## src/rtl/uart_pkg.sv

```systemverilog
// Constants and types shared by the UART receiver, transmitter and receive FIFO.
package uart_pkg;

  localparam int DATA_W = 8;

  typedef enum logic [1:0] {
    RX_IDLE  = 2'd0,
    RX_START = 2'd1,
    RX_DATA  = 2'd2,
    RX_STOP  = 2'd3
  } state_t;

endpackage

```

## src/rtl/uart_fifo_mem.sv

```systemverilog
// DEPTH x DATA_W register array: one synchronous write port, one asynchronous read port.
module uart_fifo_mem #(
  parameter int DATA_W = 8,
  parameter int DEPTH  = 8,
  parameter int AW     = $clog2(DEPTH)
) (
  input  logic              clk,
  input  logic              we,
  input  logic [AW-1:0]     waddr,
  input  logic [DATA_W-1:0] wdata,
  input  logic [AW-1:0]     raddr,
  output logic [DATA_W-1:0] rdata
);

  logic [DATA_W-1:0] mem [DEPTH];

  // Contents are never reset; validity is tracked by the occupancy count outside.
  always_ff @(posedge clk) begin
    if (we) begin
      mem[waddr] <= wdata;
    end
  end

  assign rdata = mem[raddr];

endmodule

```

## src/rtl/uart_rx_fifo.sv

```systemverilog
// First-word-fall-through receive buffer behind the UART receiver, with a sticky
// overflow flag for bytes dropped while full.
module uart_rx_fifo
  import uart_pkg::*;
#(
  parameter  int DATA_W = uart_pkg::DATA_W,
  parameter  int DEPTH  = 8,
  localparam int CNT_W  = $clog2(DEPTH) + 1
) (
  input  logic              clk,
  input  logic              rst,
  input  logic              ena,
  input  logic [DATA_W-1:0] in_data,
  input  logic              in_valid,
  output logic [DATA_W-1:0] out_data,
  output logic              out_valid,
  input  logic              out_ready,
  output logic [CNT_W-1:0]  count,
  output logic              full,
  output logic              overflow,
  input  logic              clr_overflow
);

  localparam int PTR_W = $clog2(DEPTH);

  logic [PTR_W-1:0]  wr_ptr;
  logic [PTR_W-1:0]  rd_ptr;
  logic [DATA_W-1:0] mem_rdata;
  logic              push;
  logic              pop;
  logic              drop;

  // Handshake: the head byte transfers on a cycle where ena & out_valid & out_ready;
  // in_valid is a strobe with no back-pressure, so a byte offered while full is lost
  // unless a pop frees its slot in that same cycle.
  assign full      = (count == CNT_W'(DEPTH));
  assign out_valid = (count != '0);
  assign pop       = ena & out_valid & out_ready;
  assign push      = ena & in_valid & (~full | pop);
  assign drop      = ena & in_valid & full & ~pop;
  assign out_data  = out_valid ? mem_rdata : '0;

  uart_fifo_mem #(
    .DATA_W(DATA_W),
    .DEPTH (DEPTH),
    .AW    (PTR_W)
  ) u_mem (
    .clk  (clk),
    .we   (push),
    .waddr(wr_ptr),
    .wdata(in_data),
    .raddr(rd_ptr),
    .rdata(mem_rdata)
  );

  always_ff @(posedge clk) begin
    if (rst) begin
      wr_ptr   <= '0;
      rd_ptr   <= '0;
      count    <= '0;
      overflow <= 1'b0;
    end else begin
      if (push) wr_ptr <= wr_ptr + 1'b1;
      if (pop)  rd_ptr <= rd_ptr + 1'b1;
      case ({push, pop})
        2'b10:   count <= count + 1'b1;
        2'b01:   count <= count - 1'b1;
        default: count <= count;
      endcase
      // A drop in the same cycle as a clear wins, so no lost byte goes unreported.
      if (drop)              overflow <= 1'b1;
      else if (clr_overflow) overflow <= 1'b0;
    end
  end

endmodule

```

## config.mk

```make
export PLATFORM = asap7
export DESIGN_NAME = uart_rx_fifo
export DESIGN_NICKNAME = d
export VERILOG_FILES = /design/src/rtl/uart_pkg.sv /design/src/rtl/uart_fifo_mem.sv /design/src/rtl/uart_rx_fifo.sv
export SDC_FILE = /design/constraint.sdc
export NUM_CORES = 1
export LEC_CHECK = 0
export CAP_MARGIN = 0
export CORE_MARGIN = 2.5
export CORE_UTILIZATION = 33
export CORNER = TC
export CTS_BUF_LIST = BUFx8_ASAP7_75t_R
export CTS_CLUSTER_DIAMETER = 40
export DETAILED_ROUTE_END_ITERATION = 6
export DONT_BUFFER_PORTS = 1
export PLACE_DENSITY_LB_ADDON = 0.12
export SETUP_SLACK_MARGIN = 20.0
export SLEW_MARGIN = 20
export SYNTH_ARGS = -nofsm -noshare
export SYNTH_HDL_FRONTEND = slang
export SYNTH_SLANG_ARGS = --single-unit
```

## constraint.sdc

```tcl
# times in ps, capacitances in fF
create_clock -name clk -period 262 [get_ports clk]
set_input_delay 26.2 -clock clk [delete_from_list [all_inputs] [get_ports clk]]
set_output_delay 26.2 -clock clk [all_outputs]
set_load 2 [all_outputs]
```

==> results of run 1 <==
-- per-layer routing --
metal | share of wire | track usage | vias up
M7 | 0 | 0 | -
M6 | 0 | 0 | 0
M5 | 0.019 | 0.01162 | 0
M4 | 0.099 | 0.02239 | 26
M3 | 0.46 | 0.1048 | 227
M2 | 0.42 | 0.1325 | 2380
M1 | - | - | 1674
-- cells in the mapped netlist (all sizes together) --
cell,n,area share
DFFHQN,78,0.40
NAND3,1,0.0028
OA21,32,0.058
NOR3,1,0.0028
OR2,2,0.0031
OA211,35,0.072
INV,64,0.049
NAND2,43,0.067
AND2,8,0.013
AO21,61,0.096
AO211,1,0.0041
OR4,6,0.012
AND4,6,0.011
FA,1,0.0036
OR3,25,0.039
AOI211,1,0.0031
XNOR2,1,0.0028
BUF,31,0.050
AOI21,2,0.0041
AND5,1,0.0021
OAI21,2,0.0041
XOR2,3,0.0085
AND3,38,0.059
NOR2,21,0.032
-- what timing repair did --
action	in CTS	in global routing
gates cloned	6	4
setup buffers	17	4
pin swaps	28	21
hold endpoints to repair	57	1
resized for setup	32	31
hold buffers	21	1
setup endpoints to repair	72	61
-- layout by cell type, fill, tap and decap left out, types with 9 or more instances in the layout --
cell type / instances
OA21x2: 33
AO21x2: 10
AO21x1: 51
OR3x1: 25
BUFx3: 22
NOR2x2: 15
BUFx6f: 21
NAND2x1: 38
DFFHQNx1: 77
BUFx2: 23
BUFx8: 9
OA211x2: 35
AND3x1: 36
INVx1: 62
-- stage by stage --
stage	std cells	total power [mW]	hold slack, ps	setup TNS, ps
2_1_floorplan	464	0.6508	34.40	-48.78
3_3_place_gp	549	0.6787	22.32	-2.624
3_5_place_dp	549	0.6788	22.37	-6.278
4_1_cts	608	0.9613	0.5551	-337.3
5_1_grt	617	1.017	1.398	-388.5
6_report	617	0.9860	2.447	-314.5
-- logic make-up after synthesis --
kind of cell             count (synthesis)
AND/OR/NAND/NOR                        152
buffers and inverters                   95
flip-flops                              78
XOR/XNOR                                 4
adder cells (fa/ha/maj)                  1
AO/OA/AOI/OAI                          134
-- tightest hold or removal path, stage by stage --
cell and delay (ps):
BUFx2 13, NOR2x1 8, OA21x2 22
-- sequential cells by signal, indices dropped and copies added (netlist names), named ones only --
register   count
count          4
rd_ptr         3
wr_ptr         3
overflow       1
u_mem.mem     64
-- power breakdown --
group | internal, mW | leakage [nW] | total, mW | switching, mW
Clock | 0.123 | 2.48 | 0.252 | 0.129
Sequential | 0.420 | 17.5 | 0.452 | 0.0316
Combinational | 0.157 | 51.0 | 0.282 | 0.125
-- worst paths after layout --
check                         end             from  cells past startpoint  slack (ps)
setup / recovery      out_data[2]        flip-flop                      5         -43
hold / removal           overflow     clr_overflow                      3           2
setup reg to reg         count[2]         count[3]                      8          -3
hold reg to reg   u_mem.mem[2][3]  u_mem.mem[2][3]                      2          64
-- layout make-up --
cell class	count	share of cell area
Clock buffer	9	0.02294
Clock inverter	6	0.005310
Multi-Input combinational cell	293	0.4405
Tap cell	94	0.03993
Timing Repair Buffer	73	0.1175
Sequential cell	78	0.3316
Inverter	64	0.04227
==> results_dict.tcl, run 1 <==
set metrics [dict create \
    status "finished, violations left" \
    finalWeightedCongestion 0.5397 \
    syn_inst 464 \
    ys_ff_latch 78 \
    die_x_um 18.11 \
    path_class "flip-flop to primary output" \
    clockRootBuffer "BUFx8" \
    wl_m3_um 719 \
    final.min_clock_period_ps 305.0 \
    start_util 0.3420 \
    cts_tree "done" \
    synth_nets 479 \
    grt_pass1_wl_um 2205 \
    critPathTopFamily "compound AO/OA/AOI/OAI gates" \
    violations "setup timing" \
    synth_area_um2 56.72 \
    skew_ps 2.534 \
    multi_input_area_um2 30.24 \
    nets 534 \
    wirelength_um 1558 \
    clock.fmax_ghz 3.278 \
    max_slew.worst_pin.slew_ps 88.63 \
    yosysUniqueCellTypes 32 \
    die_area_um2 327.9 \
    slew-limit-headroom 0.7230 \
    yosys_warnings 1 \
    clk_pin_slew_ps 16 \
    num_vias 4307 \
    syn_area_per_cell_um2 0.1222 \
    wl_m2_um 652 \
    cts_sinks 78 \
    fin_crit_sh 1.164 \
    crit_path_max_fanout 18 \
    crit_required_ps 236 \
    areaGrowthSynthToFinish_pct 21.03 \
    ant_nets 0 \
    route.m4.wl_um 155 \
    core_um2 165.8 \
    rsz0062_at_grt "true" \
    n_fill_cell 832 \
    grt_use_total 0.05583 \
    path_common_cell "OA211x2" \
    wire_per_inst_um 2.525 \
    io_pins 29 \
    grt_max_degree 24 \
    design_area_um2 68.64 \
    p_per_area_nw_per_um2 14360 \
    seq_area_frac_synth 0.4010 \
    crit_buf_inv 1 \
    crit_chain "BUFx6f > NAND2x1 > OA211x2 > OR3x1 > OA211x2" \
    cts_buffer_depth 2 \
    port_buffers 0 \
    vdd.ir_drop.worst_mv 3.423 \
    endpoint_kind "primary output" \
    synth_compound_area_frac 0.2411 \
    finalSetupViolCount 9 \
    rows 47 \
    drv_slew 0 \
    drt_first_pass_iters 4 \
    cts_buffers 9 \
    hpwl_um 962.5 \
    fin_ws_ps -43.05 \
    start_kind "flip-flop" \
    initialDrtViolationCount 120 \
    maxCapViolCount 0 \
    synth_comb_area_leader "simple AND/OR/NAND/NOR gates" \
    holdCritPathClass "input pin to flip-flop" \
    fin_util 0.4139 \
    slowest_delay_ps 61 \
    synthAdderAreaFrac 0.003599 \
    globalRouteOverflowTotal 0 \
    pre_cts_ws_ps -6.278 \
    synthXorXnorAreaFrac 0.01131 \
    clk_latency_ps 54 \
    p_leak_nw 70.95 \
    seq_area_um2 22.76 \
    dieHeight_um 18.11 \
    hold_viol 0 \
    synthSimpleGateAreaFrac 0.2440 \
    arrival_ps 279 \
    slowest_stage "DFFHQNx1" \
    num_antenna_cells 0 \
    place_area_um2 59.06 \
    htree_levels 3 \
    grt_pass1_vias 3748 \
    drc 0 \
    drive_gt1_frac 0.4073 \
    viasPerCell 6.981 \
]
(Power assumes the default switching activity.)
==> inputs of run 2 (changes only) <==
--- a/config.mk
+++ b/config.mk
@@ -6,10 +6,12 @@
 export NUM_CORES = 1
 export LEC_CHECK = 0
 export CAP_MARGIN = 0
+export CELL_PAD_IN_SITES_DETAIL_PLACEMENT = 1
+export CELL_PAD_IN_SITES_GLOBAL_PLACEMENT = 1
 export CORE_MARGIN = 2.5
 export CORE_UTILIZATION = 33
 export CORNER = TC
-export CTS_BUF_LIST = BUFx8_ASAP7_75t_R
+export CTS_BUF_LIST = BUFx16f_ASAP7_75t_R
 export CTS_CLUSTER_DIAMETER = 40
 export DETAILED_ROUTE_END_ITERATION = 6
 export DONT_BUFFER_PORTS = 1
==> results_dict.tcl, run 2 (synthesis results as in run 1) <==
set metrics [dict create \
    status "finished, violations left" \
    violations "setup timing" \
    wire_per_inst_um 2.644 \
    num_vias 4309 \
    largestRegisters "u_mem.mem (64), count (4)" \
    crit_chain "BUFx6f > BUFx6f > NAND2x1 > OA211x2 > OR3x1 > OA211x2" \
    final.min_clock_period_ps 302.2 \
    power_mw 1.146 \
    p_leak_nw 73.02 \
    wirelength_um 1610 \
    r2r_start "count[0]" \
    layout_commonest_cell "DFFHQNx1" \
    grt_use_total 0.05849 \
    grt_pass1_vias 3907 \
    n_fill_cell 1029 \
    drive_gt1_frac 0.3825 \
    reg2regPathDepth 8 \
    fin_crit_sh 1.154 \
    drc 0 \
    ant_nets 0 \
    clock.fmax_ghz 3.309 \
    die_area_um2 327.9 \
    slowest_delay_ps 60 \
    htree_levels 3 \
    slew-limit-headroom 0.7173 \
    max_slew.worst_pin.slew_ps 90.47 \
    crit_buf_inv 2 \
    maxCapViolCount 0 \
    grt_max_degree 21 \
    start_util 0.3420 \
    cts_buffer_depth 2 \
    skew_ps 3.536 \
    top_register "u_mem.mem" \
    holdCritPathClass "input pin to flip-flop" \
    design_area_um2 69.14 \
    clk_latency_ps 48 \
    viasPerCell 7.076 \
    slowest_stage "DFFHQNx1" \
    drt_first_pass_iters 3 \
    hold_viol 0 \
    start_kind "flip-flop" \
    largest_reg_flops 64 \
    num_antenna_cells 0 \
    drv_slew 0 \
    areaGrowthSynthToFinish_pct 21.90 \
    holdPathEnd "u_mem.mem[6][6]" \
    grt_pass1_wl_um 2317 \
    globalRouteOverflowTotal 0 \
    io_pins 29 \
    cts_buffers 9 \
    core_um2 165.8 \
    fin_ws_ps -40.24 \
    clockRootBuffer "BUFx16f" \
    place_area_um2 59.18 \
    path_class "flip-flop to primary output" \
    endpoint_kind "primary output" \
    multi_input_area_um2 29.85 \
    finalSetupViolCount 9 \
    vdd.ir_drop.worst_mv 4.241 \
    crit_required_ps 236 \
    initialDrtViolationCount 95 \
    finalWeightedCongestion 0.5281 \
    final_cell_mix "DFFHQNx1 (77), INVx1 (64), AO21x1 (52)" \
    hp-start "in_data[6]" \
    die_x_um 18.11 \
    worst-r2r-setup-slack_ps -5 \
    seq_area_um2 22.76 \
    hpwl_um 1024 \
    critPathTopFamily "compound AO/OA/AOI/OAI gates" \
    clk_pin_slew_ps 11 \
    p_per_area_nw_per_um2 16580 \
    rows 47 \
    arrival_ps 276 \
    nets 526 \
    rsz0062_at_grt "true" \
    cts_tree "done" \
    dieHeight_um 18.11 \
    port_buffers 0 \
    crit_path_max_fanout 5 \
    cts_sinks 78 \
    hold_depth 2 \
    r2r-end "count[2]" \
]
-- run 2: cell count changes in the layout (fill, tap and decap cells not counted), sizes merged --
cell	before	now
NAND2	43	44
AO211	2	1
INV	70	69
BUF	82	75
-- run 2: routing by layer --
| metal | wire, um | vias to the layer above | part of all wire | global-route usage |
|---|---|---|---|---|
| M2 | 729 | 2426 | 0.45 | 0.1394 |
| M7 | 0 | - | 0 | 0 |
| M1 | - | 1656 | - | - |
| M4 | 91 | 28 | 0.057 | 0.01697 |
| M5 | 49 | 0 | 0.030 | 0.01792 |
| M3 | 740 | 199 | 0.46 | 0.1100 |
| M6 | 0 | 0 | 0 | 0 |
-- run 2: worst max-delay path by stage --
stage	from	endpoint	slack, ps	depth (start not counted)
6_report	flip-flop	out_data[1]	-40	6
5_1_grt	flip-flop	out_data[5]	-46	5
4_1_cts	flip-flop	out_data[3]	-40	5
3_5_place_dp	count[3]	count[2]	-14	8
3_3_place_gp	count[2]	count[2]	-6	8
2_1_floorplan	count[3]	count[2]	-30	9
-- run 2: timing repair --
action                                  4_1_cts  5_1_grt
gates cloned                                  6        5
setup buffers                                14        8
pin swaps                                    13       39
endpoints found under the setup margin       59       52
hold endpoints to repair                     51        0
hold buffers                                 11        0
gates resized for setup                      21       41
-- run 2: through the flow --
stage          instances  hold WS (ps)  worst slack [ps]    util  TNS (ps)
3_5_place_dp         551         22.72            -14.12  0.3569    -14.12
2_1_floorplan        464         34.40            -29.62       -    -48.78
3_3_place_gp         551         22.29            -5.634  0.3569    -5.634
6_report             609         6.232            -40.24  0.4169    -314.9
4_1_cts              597         4.063            -40.48  0.3996    -313.9
5_1_grt              609         5.232            -46.30  0.4169    -377.3
-- run 2: layout make-up --
class | instances | area share
multi-input combinational | 293 | 0.4317
sequential | 78 | 0.3292
clock inverter | 5 | 0.004218
inverter | 64 | 0.04133
timing repair buffer | 65 | 0.1075
tap | 94 | 0.03965
clock buffer | 10 | 0.04639
-- run 2: power breakdown --
| part | internal [mW] | switching (mW) |
|---|---|---|
| Clock | 0.266 | 0.154 |
| Sequential | 0.424 | 0.0307 |
| Combinational | 0.154 | 0.118 |
